The PDK used here is ASAP7 with modified .lib files: the timing, capacitance and power values were changed, while the .lef, .gds and wire RC files are unchanged. All results below are for the modified .lib, and differ from what the original PDK gives.

==> src/rtl/uart_pkg.sv <==
// Shared definitions for the UART transmit port: FSM encoding and status word layout.
package uart_pkg;

    typedef enum logic [1:0] {
        TX_IDLE  = 2'd0,
        TX_START = 2'd1,
        TX_DATA  = 2'd2,
        TX_STOP  = 2'd3
    } tx_state_e;

    localparam int STATUS_FULL      = 0;
    localparam int STATUS_BUSY      = 1;
    localparam int STATUS_OVERFLOW  = 2;
    localparam int STATUS_COUNT_LSB = 3;

endpackage

==> src/rtl/sync_fifo.sv <==
// Synchronous first-word-fall-through FIFO; a push into a full FIFO is taken
// only when a pop frees a slot in the same cycle.
module sync_fifo #(
    parameter int WIDTH      = 8,
    parameter int DEPTH_LOG2 = 4
) (
    input  logic                  clock,
    input  logic                  reset,
    input  logic                  push,
    input  logic                  pop,
    input  logic [WIDTH-1:0]      din,
    output logic [WIDTH-1:0]      dout,
    output logic                  full,
    output logic                  empty,
    output logic [DEPTH_LOG2:0]   count
);

    localparam int DEPTH = 1 << DEPTH_LOG2;

    logic [WIDTH-1:0]      mem_q [DEPTH];
    logic [DEPTH_LOG2-1:0] wrPtr_q;
    logic [DEPTH_LOG2-1:0] rdPtr_q;
    logic [DEPTH_LOG2:0]   count_q;
    logic                  doPush;
    logic                  doPop;

    assign full   = (count_q == (DEPTH_LOG2 + 1)'(DEPTH));
    assign empty  = (count_q == '0);
    assign count  = count_q;
    assign dout   = mem_q[rdPtr_q];
    assign doPop  = pop & ~empty;
    assign doPush = push & (~full | doPop);

    always_ff @(posedge clock) begin
        if (reset) begin
            wrPtr_q <= '0;
            rdPtr_q <= '0;
            count_q <= '0;
        end else begin
            if (doPush) wrPtr_q <= wrPtr_q + 1'b1;
            if (doPop)  rdPtr_q <= rdPtr_q + 1'b1;
            case ({doPush, doPop})
                2'b10:   count_q <= count_q + 1'b1;
                2'b01:   count_q <= count_q - 1'b1;
                default: count_q <= count_q;
            endcase
        end
    end

    // Storage needs no reset: the pointers alone define what is valid.
    always_ff @(posedge clock) begin
        if (doPush) mem_q[wrPtr_q] <= din;
    end

endmodule

==> src/rtl/uart_tx_port.sv <==
// Bus-side UART transmitter: edge-qualified CPU writes feed a TX FIFO that is
// drained 8N1 onto tx; status reads are combinational.
module uart_tx_port
    import uart_pkg::*;
#(
    parameter int CLOCKS_PER_BIT  = 434,
    parameter int FIFO_DEPTH_LOG2 = 4
) (
    input  logic        clock,
    input  logic        reset,
    input  logic        uart_status_cs,
    input  logic        uart_data_cs,
    input  logic        read,
    input  logic        write,
    input  logic [31:0] data_in,
    output logic [31:0] data_out,
    output logic        data_out_valid,
    output logic        tx
);

    localparam int BAUD_W = (CLOCKS_PER_BIT > 1) ? $clog2(CLOCKS_PER_BIT) : 1;
    localparam logic [BAUD_W-1:0] BAUD_LAST = BAUD_W'(CLOCKS_PER_BIT - 1);

    tx_state_e             state_q, state_d;
    logic [BAUD_W-1:0]     baud_q, baud_d;
    logic [2:0]            bitIdx_q, bitIdx_d;
    logic [7:0]            shift_q, shift_d;
    logic                  tx_q, tx_d;
    logic                  overflow_q, overflow_d;
    logic                  dataWrPrev_q, statWrPrev_q;

    logic                  dataWrite, statusWrite, baudEnd;
    logic                  fifoPop, fifoFull, fifoEmpty;
    logic [7:0]            fifoDout;
    logic [FIFO_DEPTH_LOG2:0] fifoCount;
    logic [31:0]           statusWord;
    logic                  unusedDataBits;

    assign unusedDataBits = ^{data_in[31:8], data_in[1:0]};

    // A held strobe acts only on its first cycle.
    assign dataWrite   = write & uart_data_cs   & ~dataWrPrev_q;
    assign statusWrite = write & uart_status_cs & ~statWrPrev_q;
    assign baudEnd     = (baud_q == BAUD_LAST);

    sync_fifo #(
        .WIDTH      (8),
        .DEPTH_LOG2 (FIFO_DEPTH_LOG2)
    ) u_fifo (
        .clock (clock),
        .reset (reset),
        .push  (dataWrite),
        .pop   (fifoPop),
        .din   (data_in[7:0]),
        .dout  (fifoDout),
        .full  (fifoFull),
        .empty (fifoEmpty),
        .count (fifoCount)
    );

    // A drop in the same cycle as a clear wins, so no overflow is ever lost.
    assign overflow_d = (dataWrite & fifoFull & ~fifoPop)
                      | (overflow_q & ~(statusWrite & data_in[STATUS_OVERFLOW]));

    always_comb begin
        state_d  = state_q;
        baud_d   = baud_q + 1'b1;
        bitIdx_d = bitIdx_q;
        shift_d  = shift_q;
        fifoPop  = 1'b0;
        case (state_q)
            TX_IDLE: begin
                baud_d = '0;
                if (!fifoEmpty) begin
                    fifoPop = 1'b1;
                    shift_d = fifoDout;
                    state_d = TX_START;
                end
            end
            TX_START: begin
                if (baudEnd) begin
                    baud_d   = '0;
                    bitIdx_d = '0;
                    state_d  = TX_DATA;
                end
            end
            TX_DATA: begin
                if (baudEnd) begin
                    baud_d   = '0;
                    shift_d  = {1'b0, shift_q[7:1]};
                    bitIdx_d = bitIdx_q + 1'b1;
                    if (bitIdx_q == 3'd7) state_d = TX_STOP;
                end
            end
            TX_STOP: begin
                if (baudEnd) begin
                    baud_d = '0;
                    if (!fifoEmpty) begin
                        fifoPop = 1'b1;
                        shift_d = fifoDout;
                        state_d = TX_START;
                    end else begin
                        state_d = TX_IDLE;
                    end
                end
            end
            default: state_d = TX_IDLE;
        endcase

        // tx follows the state being entered so the pin itself is a flop.
        case (state_d)
            TX_START: tx_d = 1'b0;
            TX_DATA:  tx_d = shift_d[0];
            default:  tx_d = 1'b1;
        endcase
    end

    always_ff @(posedge clock) begin
        if (reset) begin
            state_q      <= TX_IDLE;
            baud_q       <= '0;
            bitIdx_q     <= '0;
            shift_q      <= '0;
            tx_q         <= 1'b1;
            overflow_q   <= 1'b0;
            dataWrPrev_q <= 1'b0;
            statWrPrev_q <= 1'b0;
        end else begin
            state_q      <= state_d;
            baud_q       <= baud_d;
            bitIdx_q     <= bitIdx_d;
            shift_q      <= shift_d;
            tx_q         <= tx_d;
            overflow_q   <= overflow_d;
            dataWrPrev_q <= write & uart_data_cs;
            statWrPrev_q <= write & uart_status_cs;
        end
    end

    always_comb begin
        statusWord = '0;
        statusWord[STATUS_FULL]     = fifoFull;
        statusWord[STATUS_BUSY]     = (state_q != TX_IDLE) | ~fifoEmpty;
        statusWord[STATUS_OVERFLOW] = overflow_q;
        statusWord[STATUS_COUNT_LSB +: FIFO_DEPTH_LOG2 + 1] = fifoCount;
    end

    assign data_out_valid = read & (uart_status_cs | uart_data_cs);
    assign data_out       = (read & uart_status_cs) ? statusWord : 32'd0;
    assign tx             = tx_q;

endmodule

==> config.mk <==
export PLATFORM = asap7
export DESIGN_NAME = uart_tx_port
export DESIGN_NICKNAME = d
export VERILOG_FILES = /design/src/rtl/uart_pkg.sv /design/src/rtl/sync_fifo.sv /design/src/rtl/uart_tx_port.sv
export SDC_FILE = /design/constraint.sdc
export NUM_CORES = 1
export LEC_CHECK = 0
export ABC_AREA = 1
export BUFFER_PORTS_ARGS = -buffer_cell BUFx2_ASAP7_75t_R
export CAP_MARGIN = 10
export CORE_MARGIN = 0.5
export CORE_UTILIZATION = 50
export CORNER = TC
export CTS_BUF_LIST = BUFx4_ASAP7_75t_R
export CTS_CLUSTER_DIAMETER = 50
export DETAILED_ROUTE_END_ITERATION = 7
export GPL_TIMING_DRIVEN = 0
export PLACE_DENSITY = 0.73
export SLEW_MARGIN = 20
export SYNTH_ARGS = -nofsm -noshare
export SYNTH_HDL_FRONTEND = slang
export SYNTH_SLANG_ARGS = --single-unit
export TC_NLDM_LIB_FILES = /design/modified/asap7sc7p5t_AO_RVT_TT_nldm_211120.lib /design/modified/asap7sc7p5t_INVBUF_RVT_TT_nldm_220122.lib /design/modified/asap7sc7p5t_OA_RVT_TT_nldm_211120.lib /design/modified/asap7sc7p5t_SIMPLE_RVT_TT_nldm_211120.lib /design/modified/asap7sc7p5t_SEQ_RVT_TT_nldm_220123.lib
==> constraint.sdc <==
# times in ps, capacitances in fF
create_clock -name clock -period 566 [get_ports clock]
set_input_delay 113.2 -clock clock [delete_from_list [all_inputs] [get_ports clock]]
set_output_delay 113.2 -clock clock [all_outputs]
set_load 1 [all_outputs]
==> asap7_excerpts/config.mk <==
# Some lines of asap7/config.mk
# A value set with ?= is a default, which the design's own settings replace.
export DONT_USE_CELLS          = *x1p*_ASAP7* *xp*_ASAP7*
export DONT_USE_CELLS          += SDF* ICG*
export IO_PLACER_H             ?= M4
export IO_PLACER_V             ?= M5
export MIN_ROUTING_LAYER       ?= M2
export MIN_CLK_ROUTING_LAYER   ?= M4
export MAX_ROUTING_LAYER       ?= M7
==> asap7_excerpts/tech.lef <==
# Some lines of asap7/lef/asap7_tech_1x_201209.lef
LAYER M1
  TYPE ROUTING ;
  DIRECTION VERTICAL ;
  PITCH 0.036 ;
  WIDTH 0.018 ;
END M1
LAYER M2
  TYPE ROUTING ;
  DIRECTION HORIZONTAL ;
  WIDTH 0.018 ;
  PITCH 0.045 0.036 ;
END M2
LAYER M3
  TYPE ROUTING ;
  DIRECTION VERTICAL ;
  PITCH 0.036 ;
  WIDTH 0.018 ;
END M3
LAYER M4
  TYPE ROUTING ;
  DIRECTION HORIZONTAL ;
  PITCH 0.048 ;
  WIDTH 0.024 ;
END M4
LAYER M5
  TYPE ROUTING ;
  DIRECTION VERTICAL ;
  PITCH 0.048 ;
  WIDTH 0.024 ;
END M5
LAYER M6
  TYPE ROUTING ;
  DIRECTION HORIZONTAL ;
  PITCH 0.064 ;
  WIDTH 0.032 ;
END M6
LAYER M7
  TYPE ROUTING ;
  DIRECTION VERTICAL ;
  PITCH 0.064 ;
  WIDTH 0.032 ;
  TYPE ROUTING ;
  DIRECTION VERTICAL ;
END M7
# Some lines of asap7/lef/asap7sc7p5t_28_R_1x_220121a.lef
SITE asap7sc7p5t
  CLASS CORE ;
  SIZE 0.054 BY 0.270 ;
END asap7sc7p5t
==> asap7_excerpts/setRC.tcl <==
# Some lines of asap7/setRC.tcl
# kohm/um and fF/um, for estimates until the routed wires are extracted.
set_layer_rc -layer M2 -resistance 4.62311E-02 -capacitance 1.84542E-01
set_layer_rc -layer M3 -resistance 3.63251E-02 -capacitance 1.53955E-01
set_layer_rc -layer M4 -resistance 2.03083E-02 -capacitance 1.89434E-01
set_layer_rc -layer M5 -resistance 1.93005E-02 -capacitance 1.71593E-01
set_layer_rc -layer M6 -resistance 1.18619E-02 -capacitance 1.76146E-01
set_layer_rc -layer M7 -resistance 1.25311E-02 -capacitance 1.47030E-01
set_wire_rc -signal -resistance 3.23151E-02 -capacitance 1.73323E-01
set_wire_rc -clock -resistance 5.13971E-02 -capacitance 1.44549E-01
==> asap7_excerpts/modified/cells.lib <==
/* modified .lib (not the original values) */
/* Excerpt of the modified library that the flow read. Cells: for some kinds of gate, the type with
   the most instances after synthesis of run 1. It also covers part of the worst setup path after
   synthesis of run 1. Some of that path's arcs have their delay table, with only the index points
   near the path's slews and loads. Of an arc's conditions, only those that set its delay on the
   path are kept. Further tables are examples, with their first few index points only. Units and
   nominal conditions, the same in each file, are given once. Other cells, attributes and tables are
   omitted. */
/* /design/modified/asap7sc7p5t_AO_RVT_TT_nldm_211120.lib (modified) */
library (asap7sc7p5t_AO_RVT_TT_nldm_211120) {
  delay_model : table_lookup;
  capacitive_load_unit (1,ff);
  leakage_power_unit : "1pW";
  time_unit : "1ps";
  voltage_unit : "1V";
  nom_voltage : 0.7;
  lu_table_template (delay_template_7x7_x1) {
    variable_1 : input_net_transition;
    variable_2 : total_output_net_capacitance;
  }
  power_lut_template (power_template_7x7_x1) {
    variable_1 : input_transition_time;
    variable_2 : total_output_net_capacitance;
  }
  cell (AO21x1_ASAP7_75t_R) {
    area : 0.08748;
    leakage_power () {
      value : 123.76;
    }
    pin (Y) {
      direction : output;
      function : "(A1 * A2) + (B)";
      internal_power () {
        related_pin : "B";
        when : "(!A1 * !A2)";
        rise_power (power_template_7x7_x1) {
          index_1 ("5, 10, 20");
          index_2 ("0.72, 1.44");
          values ( \
            "0.068729, 0.0714857", \
            "0.0659002, 0.0685012", \
            "0.0631285, 0.0653206" \
          );
        }
      }
    }
    pin (A1) {
      direction : input;
      capacitance : 0.606067;
      rise_capacitance : 0.606067;
      fall_capacitance : 0.596752;
    }
    pin (A2) {
      direction : input;
      capacitance : 0.621322;
      rise_capacitance : 0.621322;
      fall_capacitance : 0.620875;
    }
    pin (B) {
      direction : input;
      capacitance : 0.622103;
      rise_capacitance : 0.615316;
      fall_capacitance : 0.622103;
    }
  }
  cell (AOI21x1_ASAP7_75t_R) {
    area : 0.11664;
    pin (Y) {
      direction : output;
      function : "(!A1 * !B) + (!A2 * !B)";
      timing () {
        related_pin : "B";
        timing_sense : negative_unate;
        timing_type : combinational;
        when : "(A1 * !A2)";
        cell_rise (delay_template_7x7_x1) {
          index_1 ("10, 20, 40, 80");
          index_2 ("2.88, 5.76, 11.52");
          values ( \
            "34.7001, 53.7651, 91.7301", \
            "40.0676, 59.1952, 97.2607", \
            "51.1477, 70.5593, 108.372", \
            "67.2138, 92.0489, 131.797" \
          );
        }
      }
    }
    pin (A1) {
      direction : input;
      capacitance : 1.21265;
      rise_capacitance : 1.19772;
      fall_capacitance : 1.21265;
    }
    pin (A2) {
      direction : input;
      capacitance : 1.04999;
      rise_capacitance : 1.04999;
      fall_capacitance : 1.04909;
    }
    pin (B) {
      direction : input;
      capacitance : 1.23646;
      rise_capacitance : 1.23646;
      fall_capacitance : 1.23432;
    }
  }
}
/* /design/modified/asap7sc7p5t_INVBUF_RVT_TT_nldm_220122.lib (modified) */
library (asap7sc7p5t_INVBUF_RVT_TT_nldm_211120) {
  lu_table_template (delay_template_7x7_x1) {
    variable_1 : input_net_transition;
    variable_2 : total_output_net_capacitance;
  }
  cell (BUFx12f_ASAP7_75t_R) {
    area : 0.26244;
    pin (Y) {
      direction : output;
      function : "A";
      timing () {
        related_pin : "A";
        timing_sense : positive_unate;
        timing_type : combinational;
        cell_fall (delay_template_7x7_x1) {
          index_1 ("10, 20, 40");
          index_2 ("5.76, 11.52");
          values ( \
            "19.0275, 21.5127", \
            "22.7036, 25.1797", \
            "28.9682, 31.5261" \
          );
        }
      }
    }
    pin (A) {
      direction : input;
      capacitance : 3.11603;
      rise_capacitance : 3.11603;
      fall_capacitance : 3.11408;
    }
  }
  cell (BUFx2_ASAP7_75t_R) {
    area : 0.0729;
    leakage_power () {
      value : 122.783;
    }
    pin (Y) {
      direction : output;
      function : "A";
    }
    pin (A) {
      direction : input;
      capacitance : 0.710591;
      rise_capacitance : 0.710591;
      fall_capacitance : 0.710526;
    }
  }
  cell (INVx1_ASAP7_75t_R) {
    area : 0.04374;
    leakage_power () {
      value : 43.485;
    }
    pin (Y) {
      direction : output;
      function : "!A";
    }
    pin (A) {
      direction : input;
      capacitance : 0.570334;
      rise_capacitance : 0.570334;
      fall_capacitance : 0.570075;
    }
  }
  cell (INVx4_ASAP7_75t_R) {
    area : 0.08748;
    pin (Y) {
      direction : output;
      function : "!A";
      timing () {
        related_pin : "A";
        timing_sense : negative_unate;
        timing_type : combinational;
        cell_fall (delay_template_7x7_x1) {
          index_1 ("40, 80, 160, 320");
          index_2 ("2.88, 5.76");
          values ( \
            "15.9864, 21.9303", \
            "20.811, 29.0382", \
            "26.8643, 38.1237", \
            "33.8691, 49.3789" \
          );
        }
      }
    }
    pin (A) {
      direction : input;
      capacitance : 2.14953;
      rise_capacitance : 2.14921;
      fall_capacitance : 2.14953;
    }
  }
}
/* /design/modified/asap7sc7p5t_OA_RVT_TT_nldm_211120.lib (modified) */
library (asap7sc7p5t_OA_RVT_TT_nldm_211120) {
  lu_table_template (delay_template_7x7_x1) {
    variable_1 : input_net_transition;
    variable_2 : total_output_net_capacitance;
  }
  power_lut_template (power_template_7x7_x1) {
    variable_1 : input_transition_time;
    variable_2 : total_output_net_capacitance;
  }
  cell (OA21x2_ASAP7_75t_R) {
    area : 0.10206;
    leakage_power () {
      value : 261.398;
    }
    pin (Y) {
      direction : output;
      function : "(A1 * B) + (A2 * B)";
      timing () {
        related_pin : "B";
        timing_sense : positive_unate;
        timing_type : combinational;
        when : "(A1 * !A2)";
        cell_rise (delay_template_7x7_x1) {
          index_1 ("10, 20, 40");
          index_2 ("1.44, 2.88, 5.76");
          values ( \
            "39.0041, 45.2533, 56.1214", \
            "42.8951, 49.1343, 59.9826", \
            "49.8018, 56.1168, 67.0602" \
          );
        }
      }
      internal_power () {
        related_pin : "B";
        when : "(!A1 * A2)";
        rise_power (power_template_7x7_x1) {
          index_1 ("5, 10, 20");
          index_2 ("1.44, 2.88, 5.76");
          values ( \
            "0.140738, 0.147539, 0.15444", \
            "0.137738, 0.144334, 0.151411", \
            "0.134347, 0.137401, 0.145087" \
          );
        }
      }
    }
    pin (A1) {
      direction : input;
      capacitance : 0.626793;
      rise_capacitance : 0.618274;
      fall_capacitance : 0.626793;
    }
    pin (A2) {
      direction : input;
      capacitance : 0.660927;
      rise_capacitance : 0.659834;
      fall_capacitance : 0.660927;
    }
    pin (B) {
      direction : input;
      capacitance : 0.647099;
      rise_capacitance : 0.647099;
      fall_capacitance : 0.638575;
    }
  }
}
/* /design/modified/asap7sc7p5t_SIMPLE_RVT_TT_nldm_211120.lib (modified) */
library (asap7sc7p5t_SIMPLE_RVT_TT_nldm_211120) {
  lu_table_template (delay_template_7x7_x1) {
    variable_1 : input_net_transition;
    variable_2 : total_output_net_capacitance;
  }
  cell (AND2x4_ASAP7_75t_R) {
    area : 0.1458;
    pin (Y) {
      direction : output;
      function : "(A * B)";
      timing () {
        related_pin : "B";
        timing_sense : positive_unate;
        timing_type : combinational;
        cell_fall (delay_template_7x7_x1) {
          index_1 ("10, 20, 40, 80");
          index_2 ("2.88, 5.76");
          values ( \
            "35.9156, 41.4333", \
            "42.4535, 47.9594", \
            "53.8393, 59.4592", \
            "69.6782, 75.8052" \
          );
        }
      }
    }
    pin (A) {
      direction : input;
      capacitance : 1.23761;
      rise_capacitance : 1.23761;
      fall_capacitance : 1.21017;
    }
    pin (B) {
      direction : input;
      capacitance : 1.19356;
      rise_capacitance : 1.19239;
      fall_capacitance : 1.19356;
    }
  }
  cell (AND3x1_ASAP7_75t_R) {
    area : 0.08748;
    leakage_power () {
      value : 172.3;
    }
    pin (Y) {
      direction : output;
      function : "(A * B * C)";
    }
    pin (A) {
      direction : input;
      capacitance : 0.713604;
      rise_capacitance : 0.712813;
      fall_capacitance : 0.713604;
    }
    pin (B) {
      direction : input;
      capacitance : 0.669148;
      rise_capacitance : 0.669148;
      fall_capacitance : 0.654732;
    }
    pin (C) {
      direction : input;
      capacitance : 0.668271;
      rise_capacitance : 0.668271;
      fall_capacitance : 0.652525;
    }
  }
  cell (FAx1_ASAP7_75t_R) {
    area : 0.20412;
    leakage_power () {
      value : 284.333;
    }
    pin (CON) {
      direction : output;
      function : "(!A * !B) + (!A * !CI) + (!B * !CI)";
      timing () {
        related_pin : "A";
        timing_sense : negative_unate;
        timing_type : combinational;
        cell_rise (delay_template_7x7_x1) {
          index_1 ("5, 10");
          index_2 ("0.72, 1.44");
          values ( \
            "21.7608, 28.1443", \
            "23.5734, 30.0178" \
          );
        }
      }
    }
    pin (SN) {
      direction : output;
      function : "(A * B * !CI) + (A * !B * CI) + (!A * B * CI) + (!A * !B * !CI)";
    }
    pin (A) {
      direction : input;
      capacitance : 2.101;
      rise_capacitance : 2.09678;
      fall_capacitance : 2.101;
    }
    pin (B) {
      direction : input;
      capacitance : 2.29622;
      rise_capacitance : 2.29524;
      fall_capacitance : 2.29622;
    }
    pin (CI) {
      direction : input;
      capacitance : 1.71863;
      rise_capacitance : 1.71614;
      fall_capacitance : 1.71863;
    }
  }
  cell (NAND2x1_ASAP7_75t_R) {
    area : 0.08748;
    leakage_power () {
      value : 84.849;
    }
    pin (Y) {
      direction : output;
      function : "(!A) + (!B)";
    }
    pin (A) {
      direction : input;
      capacitance : 0.990183;
      rise_capacitance : 0.990183;
      fall_capacitance : 0.953971;
    }
    pin (B) {
      direction : input;
      capacitance : 0.990331;
      rise_capacitance : 0.988843;
      fall_capacitance : 0.990331;
    }
  }
  cell (NAND2x2_ASAP7_75t_R) {
    area : 0.1458;
    pin (Y) {
      direction : output;
      function : "(!A) + (!B)";
      timing () {
        related_pin : "B";
        timing_sense : negative_unate;
        timing_type : combinational;
        cell_rise (delay_template_7x7_x1) {
          index_1 ("10, 20, 40");
          index_2 ("1.44, 2.88");
          values ( \
            "17.9133, 23.2215", \
            "23.4044, 29.4396", \
            "31.2944, 39.4047" \
          );
        }
      }
    }
    pin (A) {
      direction : input;
      capacitance : 1.92205;
      rise_capacitance : 1.92205;
      fall_capacitance : 1.84754;
    }
    pin (B) {
      direction : input;
      capacitance : 2.03952;
      rise_capacitance : 2.03814;
      fall_capacitance : 2.03952;
    }
  }
  cell (NOR2x1_ASAP7_75t_R) {
    area : 0.08748;
    leakage_power () {
      value : 78.7803;
    }
    pin (Y) {
      direction : output;
      function : "(!A * !B)";
    }
    pin (A) {
      direction : input;
      capacitance : 1.19162;
      rise_capacitance : 1.14685;
      fall_capacitance : 1.19162;
    }
    pin (B) {
      direction : input;
      capacitance : 1.21044;
      rise_capacitance : 1.21044;
      fall_capacitance : 1.2075;
    }
  }
  cell (NOR2x2_ASAP7_75t_R) {
    area : 0.1458;
    pin (Y) {
      direction : output;
      function : "(!A * !B)";
      timing () {
        related_pin : "B";
        timing_sense : negative_unate;
        timing_type : combinational;
        cell_fall (delay_template_7x7_x1) {
          index_1 ("40, 80");
          index_2 ("2.88, 5.76");
          values ( \
            "30.0071, 40.0411", \
            "39.7393, 53.6314" \
          );
        }
      }
    }
    pin (A) {
      direction : input;
      capacitance : 2.29764;
      rise_capacitance : 2.21654;
      fall_capacitance : 2.29764;
    }
    pin (B) {
      direction : input;
      capacitance : 2.44049;
      rise_capacitance : 2.44049;
      fall_capacitance : 2.43179;
    }
  }
  cell (OR3x1_ASAP7_75t_R) {
    area : 0.08748;
    leakage_power () {
      value : 114.592;
    }
    pin (Y) {
      direction : output;
      function : "(A) + (B) + (C)";
      timing () {
        related_pin : "A";
        timing_sense : positive_unate;
        timing_type : combinational;
        cell_fall (delay_template_7x7_x1) {
          index_1 ("5, 10, 20");
          index_2 ("0.72, 1.44, 2.88, 5.76");
          values ( \
            "29.6077, 33.7415, 40.5723, 52.3895", \
            "30.8034, 34.9385, 41.7476, 53.5946", \
            "34.1043, 38.2293, 45.0302, 56.8857" \
          );
        }
      }
    }
    pin (A) {
      direction : input;
      capacitance : 0.544188;
      rise_capacitance : 0.544188;
      fall_capacitance : 0.542259;
    }
    pin (B) {
      direction : input;
      capacitance : 0.508817;
      rise_capacitance : 0.498404;
      fall_capacitance : 0.508817;
    }
    pin (C) {
      direction : input;
      capacitance : 0.50908;
      rise_capacitance : 0.497695;
      fall_capacitance : 0.50908;
    }
  }
  cell (TIELOx1_ASAP7_75t_R) {
    area : 0.04374;
    leakage_power () {
      value : 1.58937;
    }
    pin (L) {
      direction : output;
      function : "0";
    }
  }
  cell (XOR2x2_ASAP7_75t_R) {
    area : 0.16038;
    leakage_power () {
      value : 244.081;
    }
    pin (Y) {
      direction : output;
      function : "(A * !B) + (!A * B)";
      timing () {
        related_pin : "A";
        timing_sense : positive_unate;
        timing_type : combinational;
        when : "!B";
        cell_rise (delay_template_7x7_x1) {
          index_1 ("5, 10, 20");
          index_2 ("1.44, 2.88");
          values ( \
            "43.003, 50.2961", \
            "45.255, 52.5431", \
            "49.4306, 56.6847" \
          );
        }
      }
    }
    pin (A) {
      direction : input;
      capacitance : 1.2155;
      rise_capacitance : 1.10767;
      fall_capacitance : 1.2155;
    }
    pin (B) {
      direction : input;
      capacitance : 1.28308;
      rise_capacitance : 1.28308;
      fall_capacitance : 1.27292;
    }
  }
}
/* /design/modified/asap7sc7p5t_SEQ_RVT_TT_nldm_220123.lib (modified) */
library (asap7sc7p5t_SEQ_RVT_TT_nldm_220123) {
  lu_table_template (delay_template_7x7) {
    variable_1 : input_net_transition;
    variable_2 : total_output_net_capacitance;
  }
  power_lut_template (passive_power_template_7x1) {
    variable_1 : input_transition_time;
  }
  cell (DFFHQNx1_ASAP7_75t_R) {
    area : 0.2916;
    leakage_power () {
      value : 243.521;
    }
    pin (QN) {
      direction : output;
      function : "IQN";
      timing () {
        related_pin : "CLK";
        timing_sense : non_unate;
        timing_type : rising_edge;
        cell_fall (delay_template_7x7) {
          index_1 ("5, 10, 20");
          index_2 ("5.76, 11.52");
          values ( \
            "107.057, 138.004", \
            "109.665, 140.604", \
            "114.576, 145.527" \
          );
        }
      }
    }
    pin (CLK) {
      direction : input;
      capacitance : 0.52221;
      rise_capacitance : 0.521914;
      fall_capacitance : 0.52221;
      internal_power () {
        when : "(!D * !QN)";
        fall_power (passive_power_template_7x1) {
          index_1 ("5, 10, 20");
          values ( \
            "0.688604, 0.684486, 0.677407" \
          );
        }
      }
    }
    pin (D) {
      direction : input;
      capacitance : 0.614704;
      rise_capacitance : 0.614704;
      fall_capacitance : 0.611277;
    }
    ff (IQN,IQNN) {
      clocked_on : "CLK";
      next_state : "!D";
    }
  }
}
(results with the modified .lib)
Word-level counts from Yosys, hierarchy flattened
Memory sizes are Yosys's and may differ from the RTL's. A register that Yosys moved wholly into a read port is not among the register bits.
Index checks and enable logic that the tools add are counted.
W data, S select, Z words.
{"block": "op_classes", "add_sub_neg": 6, "n_eq_ne": 13, "muxes": 26, "n_bitwise": 22, "reduce_logical": 9}
{"op": "$mux W8", "n": 4}
{"op": "$pmux W8 S3", "n": 1}
{"op": "$pmux W9 S2", "n": 1}
{"op": "$and A1 B1 Y1", "n": 12}
{"op": "$mux W2", "n": 5}
{"op": "$pmux W5 S2", "n": 1}
{"op": "$add A9 B1 Y9 const B", "n": 1}
{"op": "$eq A9 B9 Y1 const B", "n": 1}
{"op": "$mux W9", "n": 1}
{"op": "$add A4 B1 Y4 const B", "n": 2}
{"op": "$eq A2 B2 Y1 const B", "n": 4}
{"op": "$mux W4", "n": 2}
{"op": "$pmux W2 S4", "n": 1}
{"op": "$eq A2 B1 Y1 const B", "n": 3}
{"op": "$mux W3", "n": 2}
{"op": "$ne A2 B2 Y1 const B", "n": 3}
{"op": "$not A1 Y1", "n": 6}
{"op": "$pmux W3 S2", "n": 1}
{"op": "$reduce_and A3 Y1", "n": 2}
{"op": "$reduce_bool A2 Y1", "n": 3}
{"op": "$add A5 B1 Y5 const B", "n": 1}
{"op": "$eq A5 B5 Y1 const B", "n": 1}
{"op": "$logic_not A5 Y1", "n": 1}
{"op": "$mux W1", "n": 5}
{"op": "8 further kinds", "n": 12}
{"block": "word_totals", "ff_bits": 39, "mem_bits_rw": 128, "input_bits": 38, "output_inout_bits": 34, "memories": 1}
{"memory": "u_fifo.mem_q", "depth": 16, "word_bits": 8, "rd": 1, "rd_clocked_by_memory_dff": 1, "write_ports": 1, "line": "sync_fifo.sv:20", "text": "logic [WIDTH-1:0] mem_q [DEPTH];"}

Longest topological paths before layout
Gate-level depths: netlist of run 1.
{"block": "depth", "depth_word": 9, "depth_mapped": 15, "ltp_nobuf": 12}

Cells and area by module
From an unflattened synthesis of run 1, not the netlist that was laid out.
{"block": "unflattened", "hier_cells": 1052, "area_unflattened_um2": 128.712}
{"module": "sync_fifo", "n_inst": 1, "cells_each": 850, "area_each_um2": 105.501, "seq_area_each_um2": 42.282}
{"module": "uart_tx_port", "n_inst": 1, "cells_each": 202, "area_each_um2": 23.211, "seq_area_each_um2": 7.582}

Worst setup path before layout of run 1
No wires, ideal clock.
{"block": "synth_timing", "path_type": "flip-flop to flip-flop", "start": "register state_q[1]", "end": "memory u_fifo.mem_q[1][5]", "setup_time_ps": 31.4, "arrival_ps": 622.7, "t_required_ps": 534.6, "setup_slack_ps": -88.1, "path_stages_with_launch": 16, "path_buffers": 3, "synth_period_minus_slack_ps": 654.1, "path_cell_list": "DFFHQNx1 -> INVx4 -> NOR2x2 -> NOR2x2 -> NAND2x2 -> AOI21x1 -> INVx4 -> AND2x4 -> NOR2x2 -> INVx5 -> BUFx6f -> OR3x1 -> BUFx6f -> BUFx12f -> NAND2x2 -> OA21x2"}
{"block": "synth_between", "elab_chain_cells": 7}
{"element": "from (decl)", "line": "uart_tx_port.sv:24", "text": "tx_state_e state_q, state_d;"}
{"element": "from (signal assigned)", "line": "uart_tx_port.sv:129", "text": "state_q <= state_d;"}
{"element": "$eq A2 B2 Y1 / $logic_not A2 Y1 (equally long branches)", "line": "uart_tx_port.sv:71", "text": "case (state_q)"}
{"element": "$pmux W1 S2 *", "line": "uart_tx_port.sv:71"}
{"element": "$and A1 B1 Y1 *", "line": "sync_fifo.sv:31", "text": "assign doPop = pop & ~empty;"}
{"element": "$or A1 B1 Y1 *", "line": "sync_fifo.sv:32", "text": "assign doPush = push & (~full | doPop);"}
{"element": "$and A1 B1 Y1 *", "line": "sync_fifo.sv:32"}
{"element": "$mux W1 *", "line": "sync_fifo.sv:52", "text": "if (doPush) mem_q[wrPtr_q] <= din;"}
{"element": "$mux W1 (not written as such) *", "line": "sync_fifo.sv:52"}
{"element": "to (decl)", "line": "sync_fifo.sv:20"}
Every way passes the cells marked *; elsewhere a longest branch is shown, timed or not.

Final worst setup path of run 1
{"block": "layout_timing", "start": "register state_q[1]", "end": "memory u_fifo.mem_q[3][5]"}
Same word-level chain as after synthesis.

Cells and area after synthesis of run 1, for the excerpt's cell types
{"cell": "DFFHQNx1", "n": 171, "area_um2": 49.864}
{"cell": "AO21x1", "n": 147, "area_um2": 12.860}
{"cell": "OA21x2", "n": 136, "area_um2": 13.880}
{"cell": "NAND2x1", "n": 136, "area_um2": 11.897}
{"cell": "BUFx2", "n": 58, "area_um2": 4.228}
{"cell": "INVx1", "n": 50, "area_um2": 2.187}
{"cell": "AND3x1", "n": 49, "area_um2": 4.287}
{"cell": "OR3x1", "n": 45, "area_um2": 3.937}
{"cell": "NOR2x1", "n": 39, "area_um2": 3.412}
{"cell": "AOI21x1", "n": 20, "area_um2": 2.333}
{"cell": "NAND2x2", "n": 19, "area_um2": 2.770}
{"cell": "BUFx12f", "n": 8, "area_um2": 2.100}
{"cell": "XOR2x2", "n": 4, "area_um2": 0.642}
{"cell": "NOR2x2", "n": 4, "area_um2": 0.583}
{"cell": "INVx4", "n": 3, "area_um2": 0.262}
{"cell": "AND2x4", "n": 2, "area_um2": 0.292}
{"cell": "FAx1", "n": 1, "area_um2": 0.204}
{"cell": "TIELOx1", "n": 1, "area_um2": 0.044}
{"cell": "other types (17)", "n": 69, "area_um2": 7.684}
{"cell": "total", "n": 962, "area_um2": 123.463}

Slew, load and delay along the worst setup path after synthesis of run 1
No wires, ideal clock.
{"block": "synth_path_start", "path_type": "flip-flop to flip-flop", "launch_clock_arrival_ps": 0.0}
{"cell": "DFFHQNx1", "pins": "CLK -> QN", "edge_in_out": "rise -> fall", "in_slew_ps": 0.0, "fanout": 4, "load_cap_fF": 6.19, "arc_delay_ps": 106.8, "t_out_ps": 106.8}
{"cell": "INVx4", "pins": "A -> Y", "edge_in_out": "fall -> rise", "in_slew_ps": 83.7, "fanout": 5, "load_cap_fF": 6.05, "arc_delay_ps": 35.7, "t_out_ps": 142.5}
{"cell": "NOR2x2", "pins": "B -> Y", "edge_in_out": "rise -> fall", "in_slew_ps": 41.8, "fanout": 2, "load_cap_fF": 3.00, "arc_delay_ps": 30.9, "t_out_ps": 173.4}
{"cell": "NOR2x2", "pins": "B -> Y", "edge_in_out": "fall -> rise", "in_slew_ps": 44.8, "fanout": 4, "load_cap_fF": 4.15, "arc_delay_ps": 37.5, "t_out_ps": 210.8}
{"cell": "NAND2x2", "pins": "A -> Y", "edge_in_out": "rise -> fall", "in_slew_ps": 47.0, "fanout": 4, "load_cap_fF": 2.76, "arc_delay_ps": 28.9, "t_out_ps": 239.7}
{"cell": "AOI21x1", "pins": "B -> Y", "edge_in_out": "fall -> rise", "in_slew_ps": 29.9, "fanout": 6, "load_cap_fF": 5.86, "arc_delay_ps": 65.5, "t_out_ps": 305.2}
{"cell": "INVx4", "pins": "A -> Y", "edge_in_out": "rise -> fall", "in_slew_ps": 100.3, "fanout": 6, "load_cap_fF": 4.58, "arc_delay_ps": 27.6, "t_out_ps": 332.8}
{"cell": "AND2x4", "pins": "B -> Y", "edge_in_out": "fall -> fall", "in_slew_ps": 33.3, "fanout": 1, "load_cap_fF": 2.43, "arc_delay_ps": 49.1, "t_out_ps": 382.0}
{"cell": "NOR2x2", "pins": "B -> Y", "edge_in_out": "fall -> rise", "in_slew_ps": 17.3, "fanout": 7, "load_cap_fF": 9.58, "arc_delay_ps": 43.3, "t_out_ps": 425.3}
{"cell": "INVx5", "pins": "A -> Y", "edge_in_out": "rise -> fall", "in_slew_ps": 75.0, "fanout": 7, "load_cap_fF": 4.85, "arc_delay_ps": 23.2, "t_out_ps": 448.5}
{"cell": "BUFx6f", "pins": "A -> Y", "edge_in_out": "fall -> fall", "in_slew_ps": 27.1, "fanout": 10, "load_cap_fF": 6.09, "arc_delay_ps": 27.2, "t_out_ps": 475.6}
{"cell": "OR3x1", "pins": "A -> Y", "edge_in_out": "fall -> fall", "in_slew_ps": 12.7, "fanout": 1, "load_cap_fF": 1.60, "arc_delay_ps": 36.6, "t_out_ps": 512.2}
{"cell": "BUFx6f", "pins": "A -> Y", "edge_in_out": "fall -> fall", "in_slew_ps": 21.1, "fanout": 7, "load_cap_fF": 9.06, "arc_delay_ps": 27.3, "t_out_ps": 539.5}
{"cell": "BUFx12f", "pins": "A -> Y", "edge_in_out": "fall -> fall", "in_slew_ps": 15.9, "fanout": 10, "load_cap_fF": 9.37, "arc_delay_ps": 22.7, "t_out_ps": 562.2}
{"cell": "NAND2x2", "pins": "B -> Y", "edge_in_out": "fall -> rise", "in_slew_ps": 11.5, "fanout": 1, "load_cap_fF": 0.65, "arc_delay_ps": 15.7, "t_out_ps": 578.0}
{"cell": "OA21x2", "pins": "B -> Y", "edge_in_out": "rise -> rise", "in_slew_ps": 35.7, "fanout": 1, "load_cap_fF": 0.61, "arc_delay_ps": 44.7, "t_out_ps": 622.7}
{"block": "synth_path_end", "arrival_ps": 622.7, "t_required_ps": 534.6, "setup_slack_ps": -88.1}

(results with the modified .lib)
==> flow_metrics.env, run 1 <==
export IMPL_place_detailed_instances=1123
export IMPL_drt_total_wl_um=2730
export IMPL_floorplan_die_height_um=16.7
export IMPL_postSynth_asyncResetShare=0
export IMPL_fin_util=0.621
export IMPL_antenna_cells_inserted=0
export IMPL_synth_compound_area_frac=0.261
export IMPL_reg2reg_to="u_fifo.mem_q[3][5]"
export IMPL_place_hpwl_um=1830
export IMPL_floorplan_initialDensity=0.503
export IMPL_remaining_drc_errors=0
export IMPL_grt_overflow_total=0
export IMPL_whs_endpoint="state_q[1]"
export IMPL_yosysWarnings=1
export IMPL_power_static_leakage_uw=0.183
export IMPL_dominant_combinational_cell_family_by_area_after_synthesis="compound AO/OA/AOI/OAI gates"
export IMPL_core_rowCount=58
export IMPL_fp_dieW_um=16.7
export IMPL_routed_wire_length_per_instance_um=2.18
export IMPL_hold_path_depth=2
export IMPL_cts_inserted_buffers=17
export IMPL_status="complete, but fails checks"
export IMPL_clock_sinks=171
export IMPL_yosysMostFrequentCell="DFFHQNx1_ASAP7_75t_R"
export IMPL_hp_start="reset"
export IMPL_timing_critical_path_from_type="register"
export IMPL_timing_critical_path_mode_cell="NOR2x2_ASAP7_75t_R"
export IMPL_nFillCells=1247
export IMPL_globalplace_congestion=0.575
export IMPL_drt_initial_drc_count=127
export IMPL_global_route_wire_length_before_repair_um=4170
export IMPL_setup_violations_final=118
export IMPL_place_worst_setup_slack_ps=-148
export IMPL_achievable_frequency_mhz=1670
export IMPL_setup_tns_final_ps=-2441
export IMPL_design_core_area_sq_um=245
export IMPL_yosys_most_used_dff="DFFHQNx1_ASAP7_75t_R"
export IMPL_synth_largest_type_area_fraction=0.404
export IMPL_ys_top_cells_by_area="DFFHQNx1_ASAP7_75t_R, OA21x2_ASAP7_75t_R, AO21x1_ASAP7_75t_R"
export IMPL_failing_checks="negative setup slack"
export IMPL_clock_tree_buffer_depth=2
export IMPL_r2r_setup_slack_ps=-33
export IMPL_yosys_area_share_xor_xnor=0.00520
export IMPL_finalWorstPathRequiredPeriod_ps=599
export IMPL_cts_tree="built"
export IMPL_post_synth_num_cell_types=35
export IMPL_clock_pin_slew_reported_for_the_worst_setup_and_hold_paths_after_clock_tree_synthesis_ps=36
export IMPL_power_ir_vdd_worst_v=0.00426
export IMPL_h_tree_depth=4
export IMPL_critical_path_reg2reg_startpoint="state_q[1]"
export IMPL_cts_hold_fix_buffers=0
export IMPL_skew_ps=9.50
export IMPL_final_max_slew_violation_count=0
export IMPL_report_final_hold_viol_count=0
export IMPL_flop_and_latch_count_out_of_synthesis=171
export IMPL_grt_setup_unrepaired="true"
export IMPL_worst_slack_ps=-33.1
export IMPL_worst_ep_required_time_ps=636
export IMPL_die_area_sq_um=279
export IMPL_slew_headroom=0.664
export IMPL_worstPathMaxFanout=7
export IMPL_fin_nets=1159
export IMPL_reg2reg_depth=15
export IMPL_post_synth_cell_area_avg_sq_um=0.128
export IMPL_synth_adder_area_share=0.00272
export IMPL_worstPathArrival_ps=669
export IMPL_worst_skew_pair_late_latency_ps=93
export IMPL_vias=8867
export IMPL_groute_usage_overall=0.119
export IMPL_slowest_delay_ps=123
export IMPL_drv_cap=0
export IMPL_post_route_cells_drive_above_1_share=0.460
export IMPL_post_synth_most_frequent_cells="DFFHQNx1_ASAP7_75t_R, AO21x1_ASAP7_75t_R, NAND2x1_ASAP7_75t_R, OA21x2_ASAP7_75t_R, BUFx2_ASAP7_75t_R"
export IMPL_timing_final_crit_share=1.06
export IMPL_hp_class="input port to register"
export IMPL_synth_cells=962
export IMPL_synth_seq_area_share=0.404
export IMPL_grt_pass1_vias=8007
export IMPL_tightest_slew_ps=108
export IMPL_library_cell_contributing_the_largest_single_delay_on_the_critical_path="DFFHQNx2_ASAP7_75t_R"
export IMPL_setup_crit_path_kind="register to register"
export IMPL_avgViaCountPerCell=7.10
export IMPL_syn_cell_area_sq_um=123
export IMPL_synth_area_leader_cell="DFFHQNx1_ASAP7_75t_R"
export IMPL_yosys_area_share_simple=0.232
export IMPL_endpoint_kind="register"
export IMPL_drt_pass1_iterations=4
export IMPL_power_density_nw_per_um2=8420
export IMPL_design_portCount=72
export IMPL_port_buffer_count=22
export IMPL_largest_net_degree_at_the_start_of_global_routing=19
export IMPL_timing_hold_ws_ps=38.0
export IMPL_cts_root_buffer_cell="BUFx4_ASAP7_75t_R"
export IMPL_number_of_standard_cells_in_the_final_layout_excluding_fillers=1249
export IMPL_ant_nets=0
export IMPL_path_buf_inv=6
export IMPL_areaGrowthSynthToFinish_pct=23.3
export IMPL_critical_path_top_delay_family="simple AND/OR/NAND/NOR gates"
export IMPL_timing_critical_path_cells="INVx4 > NOR2x2 > NOR2x2 > NAND2x2 > AOI21x1 > INVx4 > AND2x4 > NOR2x2 > INVx5 > BUFx6f > OR3x1 > BUFx6f > BUFx12f > NAND2x2 > OA21x2"
## kinds of logic (layout without fill, tap and decap cells)
group                    count (synthesis)  after routing
AO/OA/AOI/OAI                          328            328
XOR/XNOR                                 4              4
adder cells (fa/ha/maj)                  2              2
buffers and inverters                  146            294
flip-flops                             171            171
other                                    1             24
AND/OR/NAND/NOR                        310            310
## how the worst max path moves through the flow
| stage | cells after the start | to | from | slack [ps] |
|---|---|---|---|---|
| 2_1_floorplan | 15 | u_fifo.mem_q[1][5] | state_q[1] | -80 |
| 3_3_place_gp | 15 | u_fifo.mem_q[12][7] | state_q[1] | -146 |
| 3_5_place_dp | 15 | u_fifo.mem_q[12][7] | state_q[1] | -148 |
| 4_1_cts | 15 | u_fifo.mem_q[14][5] | state_q[1] | -33 |
| 5_1_grt | 15 | u_fifo.mem_q[12][7] | state_q[1] | -43 |
| 6_report | 15 | u_fifo.mem_q[3][5] | state_q[1] | -33 |
## worst reg2reg max path: stages, from the launching register on
cell and delay (ps):
DFFHQNx2_ASAP7_75t_R 123, INVx4_ASAP7_75t_R 25, NOR2x2_ASAP7_75t_R 27, NOR2x2_ASAP7_75t_R 28, NAND2x2_ASAP7_75t_R 26, AOI21x1_ASAP7_75t_R 51, INVx4_ASAP7_75t_R 19, AND2x4_ASAP7_75t_R 43
NOR2x2_ASAP7_75t_R 30, INVx5_ASAP7_75t_R 22, BUFx6f_ASAP7_75t_R 24, OR3x1_ASAP7_75t_R 40, BUFx6f_ASAP7_75t_R 31, BUFx12f_ASAP7_75t_R 27, NAND2x2_ASAP7_75t_R 17, OA21x2_ASAP7_75t_R 45
## registers in the layout, indices dropped and copies added (netlist names), named ones only
register and cells:
overflow_q 1, bitIdx_q 3, u_fifo.rdPtr_q 4, statWrPrev_q 1, u_fifo.count 5, state_q 2
tx 1, shift_q 8, u_fifo.wrPtr_q 4, baud_q 9, dataWrPrev_q 1, u_fifo.mem_q 128
## cells in the final DEF (no fill, tap or decap), types with 3 or more instances in the layout
cell type               instances
AOI21x1_ASAP7_75t_R            20
BUFx6f_ASAP7_75t_R             55
INVx1_ASAP7_75t_R              49
BUFx3_ASAP7_75t_R              51
INVx2_ASAP7_75t_R               3
CKINVDCx8_ASAP7_75t_R           3
INVx4_ASAP7_75t_R               3
BUFx2_ASAP7_75t_R              84
BUFx4_ASAP7_75t_R              20
AO21x1_ASAP7_75t_R            147
XOR2x2_ASAP7_75t_R              4
NOR2x2_ASAP7_75t_R             13
OA211x2_ASAP7_75t_R             4
OR4x1_ASAP7_75t_R               3
AND3x1_ASAP7_75t_R             49
NOR2x1_ASAP7_75t_R             30
OAI21x1_ASAP7_75t_R            15
DFFHQNx2_ASAP7_75t_R            3
CKINVDCx10_ASAP7_75t_R          4
NAND2x1_ASAP7_75t_R            53
AND2x2_ASAP7_75t_R              9
NAND2x2_ASAP7_75t_R           102
DFFHQNx1_ASAP7_75t_R          168
OA21x2_ASAP7_75t_R            136
TIELOx1_ASAP7_75t_R            24
OR3x1_ASAP7_75t_R              44
BUFx12f_ASAP7_75t_R            12
INVx5_ASAP7_75t_R               3
## report_power, final
part | switching [uW] | internal [uW]
Clock | 171 | 67.6
Sequential | 42.7 | 515
Combinational | 273 | 212
Total | 487 | 794
## timing repair
action | 4_1_cts | 5_1_grt
setup buffers | 57 | 28
endpoints found under the hold margin | 0 | 0
gates cloned | 7 | 2
pin swaps | 17 | 14
setup endpoints to repair | 142 | 135
resized for setup | 86 | 34
## cell type report
type,count,area (sq um),share of cell area
plain buffers,90,9.65,0.0634
clock buffers,17,1.74,0.0114
clock inverters,15,3.95,0.0260
inverters,56,2.71,0.0178
multi-input cells,644,67.3,0.442
flip-flops and latches,171,49.9,0.328
well taps,116,3.38,0.0222
tie cells,24,1.05,0.00690
repair buffers,116,12.5,0.0823
## metal layers
metal,GRT usage,routed length (um)
M5,0.0162,23
M6,0,0
M4,0.0348,270
M2,0.274,1010
M7,0,0
M3,0.250,1420
## metrics by stage
stage / instance area, sq um / total power (uW)
global placement: 131 / 1010
detailed placement: 131 / 1010
CTS: 147 / 1260
global route: 152 / 1310
floorplan: 126 / 943
finish: 152 / 1280
(Power assumes the default switching activity.)
==> inputs of run 2 (changes only) <==
--- a/config.mk
+++ b/config.mk
@@ -15,6 +15,7 @@
 export CTS_CLUSTER_DIAMETER = 50
 export DETAILED_ROUTE_END_ITERATION = 7
 export GPL_TIMING_DRIVEN = 0
+export MAX_ROUTING_LAYER = M5
 export PLACE_DENSITY = 0.73
 export SLEW_MARGIN = 20
 export SYNTH_ARGS = -nofsm -noshare
(results with the modified .lib)
==> flow_metrics.env, run 2 (synthesized netlist as in run 1, its figures left out) <==
export IMPL_status="complete, but fails checks"
export IMPL_failing_checks="negative setup slack"
export IMPL_fin_nets=1158
export IMPL_fp_dieW_um=16.7
export IMPL_reg2reg_depth=15
export IMPL_hold_path_depth=2
export IMPL_worst_skew_pair_late_latency_ps=93
export IMPL_groute_usage_overall=0.154
export IMPL_largest_net_degree_at_the_start_of_global_routing=19
export IMPL_power_share_switching=0.380
export IMPL_design_core_area_sq_um=245
export IMPL_floorplan_die_height_um=16.7
export IMPL_globalplace_congestion=0.649
export IMPL_cts_inserted_buffers=17
export IMPL_worst_ep_required_time_ps=635
export IMPL_worstPathArrival_ps=670
export IMPL_leading_cell_types_in_the_layout_fill_and_taps_excluded="DFFHQNx1_ASAP7_75t_R, AO21x1_ASAP7_75t_R, OA21x2_ASAP7_75t_R"
export IMPL_clock_sinks=171
export IMPL_routed_wire_length_per_instance_um=2.17
export IMPL_timing_critical_path_from_type="register"
export IMPL_regMostFlops="u_fifo.mem_q"
export IMPL_drt_initial_drc_count=125
export IMPL_global_route_wire_length_before_repair_um=4150
export IMPL_drt_pass1_iterations=4
export IMPL_global_route_usage_m2=0.277
export IMPL_clock_tree_buffer_depth=2
export IMPL_final_max_slew_violation_count=0
export IMPL_power_density_nw_per_um2=8420
export IMPL_layout_cells_most_common="DFFHQNx1_ASAP7_75t_R"
export IMPL_number_of_flip_flops_in_the_largest_register=128
export IMPL_nFillCells=1240
export IMPL_setup_violations_final=119
export IMPL_cts_tree="built"
export IMPL_place_worst_setup_slack_ps=-148
export IMPL_power_sequential_fraction=0.435
export IMPL_timing_final_crit_share=1.06
export IMPL_cts_hold_fix_buffers=0
export IMPL_grt_overflow_total=0
export IMPL_vias=8807
export IMPL_port_buffer_count=22
export IMPL_finalWorstPathRequiredPeriod_ps=600
export IMPL_worst_slack_ps=-34.0
export IMPL_core_rowCount=58
export IMPL_floorplan_initialDensity=0.503
export IMPL_cts_root_buffer_cell="BUFx4_ASAP7_75t_R"
export IMPL_avgViaCountPerCell=7.06
export IMPL_grt_setup_unrepaired="true"
export IMPL_design_portCount=72
export IMPL_post_route_cell_area_sq_um=152
export IMPL_report_final_hold_viol_count=0
export IMPL_achievable_frequency_mhz=1670
export IMPL_ant_nets=0
export IMPL_place_hpwl_um=1830
export IMPL_place_detailed_instances=1123
export IMPL_most_crowded_layer_gr="M2"
export IMPL_endpoint_kind="register"
export IMPL_switchingPower_uw=487
export IMPL_hp_class="input port to register"
export IMPL_clock_pin_slew_reported_for_the_worst_setup_and_hold_paths_after_clock_tree_synthesis_ps=36
export IMPL_post_dp_cell_area_sq_um=131
export IMPL_worstPathMaxFanout=7
export IMPL_die_area_sq_um=279
export IMPL_top_regs="u_fifo.mem_q (128), baud_q (9), shift_q (8)"
export IMPL_cell_int_power_uw=795
export IMPL_areaGrowthSynthToFinish_pct=23.3
export IMPL_post_route_cells_drive_above_1_share=0.461
export IMPL_power_static_leakage_uw=0.183
export IMPL_globalRoutem4Util=0.0327
export IMPL_tightest_slew_ps=108
export IMPL_slew_headroom=0.662
export IMPL_p_clk_frac=0.186
export IMPL_grt_pass1_vias=7972
export IMPL_power_ir_vdd_worst_v=0.00427
export IMPL_antenna_cells_inserted=0
export IMPL_skew_ps=10.3
export IMPL_h_tree_depth=4
export IMPL_drt_total_wl_um=2710
export IMPL_drv_cap=0
export IMPL_pwr_share_comb=0.378
export IMPL_grt_use_m3=0.248
export IMPL_remaining_drc_errors=0
export IMPL_number_of_standard_cells_in_the_final_layout_excluding_fillers=1248
export IMPL_setup_crit_path_kind="register to register"
## run 2: cell types whose count changed in the layout (fill, tap and decap cells not counted), sizes merged
cell / delta
BUF: -1
## run 2: power groups by stage
| stage | registers [uW] | clock network, uW | logic [uW] |
|---|---|---|---|
| final | 558 | 239 | 485 |
| after global placement | 575 | 0 | 435 |
| after floorplan | 570 | 0 | 374 |
| after global routing | 560 | 250 | 504 |
| after CTS | 555 | 239 | 468 |
| after detailed placement | 575 | 0 | 437 |
## run 2: critical path, cell delays in order, from the launching register on
cell and delay, ps:
DFFHQNx2_ASAP7_75t_R 123, INVx4_ASAP7_75t_R 24, NOR2x2_ASAP7_75t_R 26, NOR2x2_ASAP7_75t_R 27, NAND2x2_ASAP7_75t_R 26, AOI21x1_ASAP7_75t_R 51, INVx4_ASAP7_75t_R 18, AND2x4_ASAP7_75t_R 42
NOR2x2_ASAP7_75t_R 29, INVx5_ASAP7_75t_R 21, BUFx6f_ASAP7_75t_R 24, OR3x1_ASAP7_75t_R 39, BUFx6f_ASAP7_75t_R 29, BUFx12f_ASAP7_75t_R 25, NAND2x2_ASAP7_75t_R 17, OA21x2_ASAP7_75t_R 46
## run 2: final cells by class
type	count	area, sq um	share of cell area
Inverter	56	2.71	0.0178
Multi-Input combinational cell	644	67.4	0.443
Clock inverter	15	3.95	0.0260
Tie cell	24	1.05	0.00689
Buffer	90	9.65	0.0634
Timing Repair Buffer	115	12.5	0.0818
Clock buffer	17	1.74	0.0114
Sequential cell	171	49.9	0.328
Tap cell	116	3.38	0.0222
## run 2: layer usage
metal	up-vias	wire, um
M5	0	27
M1	3490	-
M7	-	0
M2	4821	1020
M4	43	267
M6	0	0
M3	453	1390
## run 2: final timing paths
check	from	endpoint	slack (ps)
min	reset	state_q[1]	37
max	state_q[1]	u_fifo.mem_q[13][1]	-34
max reg2reg	state_q[1]	u_fifo.mem_q[13][1]	-34
min reg2reg	u_fifo.mem_q[5][3]	u_fifo.mem_q[5][3]	106
## run 2: repair_timing
action | in CTS | in global routing
pin swaps | 13 | 18
endpoints found under the setup margin | 143 | 135
setup buffers | 55 | 29
cloned | 7 | 2
gates resized for setup | 81 | 42
## run 2: per-stage QoR
| step | total power, uW | hold slack, ps | utilization | setup TNS [ps] |
|---|---|---|---|---|
| floorplan | 943 | 102 | - | -7011 |
| detailed placement | 1010 | 106 | 0.533 | -15304 |
| CTS | 1260 | 36.0 | 0.599 | -2227 |
| global route | 1310 | 33.8 | 0.621 | -3858 |
| finish | 1280 | 36.7 | 0.621 | -2406 |
| global placement | 1010 | 104 | 0.533 | -14837 |
==> inputs of run 3 (changes only) <==
--- a/config.mk
+++ b/config.mk
@@ -20,5 +20,7 @@
 export SLEW_MARGIN = 20
 export SYNTH_ARGS = -nofsm -noshare
 export SYNTH_HDL_FRONTEND = slang
+export SYNTH_HIERARCHICAL = 1
+export SYNTH_MINIMUM_KEEP_SIZE = 0
 export SYNTH_SLANG_ARGS = --single-unit
 export TC_NLDM_LIB_FILES = /design/modified/asap7sc7p5t_AO_RVT_TT_nldm_211120.lib /design/modified/asap7sc7p5t_INVBUF_RVT_TT_nldm_220122.lib /design/modified/asap7sc7p5t_OA_RVT_TT_nldm_211120.lib /design/modified/asap7sc7p5t_SIMPLE_RVT_TT_nldm_211120.lib /design/modified/asap7sc7p5t_SEQ_RVT_TT_nldm_220123.lib
(results with the modified .lib)
==> flow_metrics.env, run 3 <==
export IMPL_achievable_frequency_mhz=1470
export IMPL_worst_skew_pair_late_latency_ps=94
export IMPL_skew_ps=9.87
export IMPL_leading_cell_types_in_the_layout_fill_and_taps_excluded="OAI21x1_ASAP7_75t_R, DFFHQNx1_ASAP7_75t_R, AO21x1_ASAP7_75t_R"
export IMPL_synth_adder_area_share=0.00317
export IMPL_flop_and_latch_count_out_of_synthesis=171
export IMPL_yosysWarnings=33
export IMPL_avgViaCountPerCell=7.34
export IMPL_design_portCount=72
export IMPL_regMostFlops="u_fifo/mem_q"
export IMPL_ant_nets=0
export IMPL_dr_wl_m4_um=333
export IMPL_top_regs="u_fifo/mem_q (128), baud_q (9), shift_q (8)"
export IMPL_hp_start="uart_data_cs"
export IMPL_clock_pin_slew_reported_for_the_worst_setup_and_hold_paths_after_clock_tree_synthesis_ps=37
export IMPL_final_max_slew_violation_count=0
export IMPL_h_tree_depth=4
export IMPL_setup_crit_path_kind="register to register"
export IMPL_post_route_cells_drive_above_1_share=0.259
export IMPL_number_of_flip_flops_in_the_largest_register=128
export IMPL_vias=9585
export IMPL_core_rowCount=59
export IMPL_drv_cap=0
export IMPL_worstPathMaxFanout=5
export IMPL_synth_cells=1052
export IMPL_synth_seq_area_share=0.387
export IMPL_timing_critical_path_from_type="register"
export IMPL_port_buffer_count=23
export IMPL_post_synth_cell_area_avg_sq_um=0.122
export IMPL_largest_net_degree_at_the_start_of_global_routing=20
export IMPL_synth_largest_type_area_fraction=0.387
export IMPL_status="complete, but fails checks"
export IMPL_worstSetupStartpoint="baud_q[3]"
export IMPL_r2r_setup_slack_ps=-115
export IMPL_die_area_sq_um=290
export IMPL_syn_cell_area_sq_um=129
export IMPL_slew_headroom=0.486
export IMPL_synth_compound_area_frac=0.345
export IMPL_tightest_slew_ps=164
export IMPL_remaining_drc_errors=0
export IMPL_worst_ep_required_time_ps=634
export IMPL_cts_root_buffer_cell="BUFx4_ASAP7_75t_R"
export IMPL_postSynth_asyncResetShare=0
export IMPL_dominant_combinational_cell_family_by_area_after_synthesis="compound AO/OA/AOI/OAI gates"
export IMPL_drt_total_wl_um=3010
export IMPL_power_density_nw_per_um2=8380
export IMPL_yosys_area_share_simple=0.165
export IMPL_place_worst_setup_slack_ps=-264
export IMPL_drt_initial_drc_count=125
export IMPL_floorplan_initialDensity=0.505
export IMPL_yosysMostFrequentCell="OAI21x1_ASAP7_75t_R"
export IMPL_hp_class="input port to register"
export IMPL_timing_final_crit_share=1.20
export IMPL_clock_tree_buffer_depth=2
export IMPL_grt_overflow_total=0
export IMPL_areaGrowthSynthToFinish_pct=18.4
export IMPL_worstPathArrival_ps=749
export IMPL_clock_sinks=171
export IMPL_failing_checks="negative setup slack"
export IMPL_worst_slack_ps=-115
export IMPL_layout_cells_most_common="OAI21x1_ASAP7_75t_R"
export IMPL_grt_pass1_vias=8209
export IMPL_yosys_most_used_dff="DFFHQNx1_ASAP7_75t_R"
export IMPL_cts_inserted_buffers=17
export IMPL_antenna_cells_inserted=0
export IMPL_power_static_leakage_uw=0.168
export IMPL_fin_nets=1215
export IMPL_setup_violations_final=103
export IMPL_fin_util=0.598
export IMPL_grt_setup_unrepaired="true"
export IMPL_post_synth_num_cell_types=30
export IMPL_routed_wire_length_per_instance_um=2.30
export IMPL_power_ir_vdd_worst_v=0.00338
export IMPL_setup_tns_final_ps=-3382
export IMPL_place_hpwl_um=2060
export IMPL_cts_tree="built"
export IMPL_floorplan_die_height_um=17.0
export IMPL_fp_dieW_um=17.0
export IMPL_groute_usage_overall=0.164
export IMPL_yosys_area_share_xor_xnor=0
export IMPL_synth_area_leader_cell="DFFHQNx1_ASAP7_75t_R"
export IMPL_post_dp_cell_area_sq_um=136
export IMPL_critical_path_reg2reg_startpoint="baud_q[3]"
export IMPL_endpoint_kind="register"
export IMPL_wl_m2_um=1140
export IMPL_m3RoutedLength_um=1480
export IMPL_timing_hold_ws_ps=46.1
export IMPL_global_route_wire_length_before_repair_um=4470
export IMPL_post_synth_most_frequent_cells="OAI21x1_ASAP7_75t_R, DFFHQNx1_ASAP7_75t_R, AO21x1_ASAP7_75t_R, INVx1_ASAP7_75t_R, BUFx2_ASAP7_75t_R"
export IMPL_post_route_cell_area_sq_um=152
export IMPL_drt_pass1_iterations=4
export IMPL_globalplace_congestion=0.700
export IMPL_report_final_hold_viol_count=0
export IMPL_ys_top_cells_by_area="DFFHQNx1_ASAP7_75t_R, OAI21x1_ASAP7_75t_R, AO21x1_ASAP7_75t_R"
export IMPL_design_core_area_sq_um=255
export IMPL_finalWorstPathRequiredPeriod_ps=681
==> run 3: cell types whose count changed after synthesis, sizes merged, moves of 15 or more <==
| cell | previous run | this run |
|---|---|---|
| OA21 | 136 | 37 |
| INV | 56 | 122 |
| OAI21 | 15 | 192 |
| NAND2 | 155 | 66 |
| AOI21 | 20 | 35 |
| OR3 | 45 | 85 |
| AND3 | 49 | 30 |
==> run 3: final timing paths <==
| check | cells past startpoint | to |
|---|---|---|
| worst min register to register | 1 | u_fifo/mem_q[13][1] |
| worst max register to register | 15 | u_fifo/count[4] |
| worst min-delay path | 2 | dataWrPrev_q |
| worst max-delay path | 15 | u_fifo/count[4] |
==> run 3: per-layer routing <==
metal / GRT usage / share of wire / vias up
M2: 0.306 / 0.38 / 5201
M6: - / 0 / 0
M1: - / - / 3715
M4: 0.0329 / 0.11 / 59
M7: - / 0 / -
M3: 0.256 / 0.49 / 610
M5: 0.0190 / 0.015 / 0
==> run 3: area by class of cell <==
class	instances	area (sq um)
Buffer	100	10.2
Clock buffer	17	1.74
Clock inverter	15	4.77
Fill cell	1305	102
Inverter	122	5.66
Multi-Input combinational cell	658	67.5
Sequential cell	171	49.9
Tap cell	118	3.44
Tie cell	24	1.05
Timing Repair Buffer	81	8.05
==> run 3: through the flow <==
stage / cells / total power (uW)
2_1_floorplan: 1075 / 916
3_3_place_gp: 1216 / 972
3_5_place_dp: 1216 / 975
4_1_cts: 1296 / 1250
5_1_grt: 1306 / 1310
6_report: 1306 / 1280
==> run 3: timing repair <==
item / 4_1_cts / 5_1_grt
setup buffers: 39 / 10
gates cloned: 9 / 2
endpoints found under the setup margin: 154 / 146
hold buffers: 0 / 0
pin swaps: 27 / 27
gates resized for setup: 73 / 66
==> run 3: power by group <==
part           switching (uW)  total (uW)  internal, uW
sequential               27.8         535           508
combinational             291         495           203
clock                     178         247          69.1
==> run 3: critical path, cell delays in order (launching register included) <==
cell and delay [ps]:
DFFHQNx1_ASAP7_75t_R 103, NAND2x2_ASAP7_75t_R 48, NOR3x1_ASAP7_75t_R 39, AOI21x1_ASAP7_75t_R 56, NOR3x2_ASAP7_75t_R 49, INVx2_ASAP7_75t_R 20
AOI21x1_ASAP7_75t_R 34, INVx4_ASAP7_75t_R 27, NOR2x2_ASAP7_75t_R 27, FAx1_ASAP7_75t_R 36, INVx1_ASAP7_75t_R 26, AND3x1_ASAP7_75t_R 48
AOI21x1_ASAP7_75t_R 33, AOI21x1_ASAP7_75t_R 34, AND2x2_ASAP7_75t_R 54, NOR2x1_ASAP7_75t_R 20
==> run 3: cell families after synthesis <==
kind of cell,count (synthesis)
AOI/OAI and AO/OA,423
adders and majority gates,2
buffers and inverters,222
DFF,171
other,1
and+or+nand+nor,233
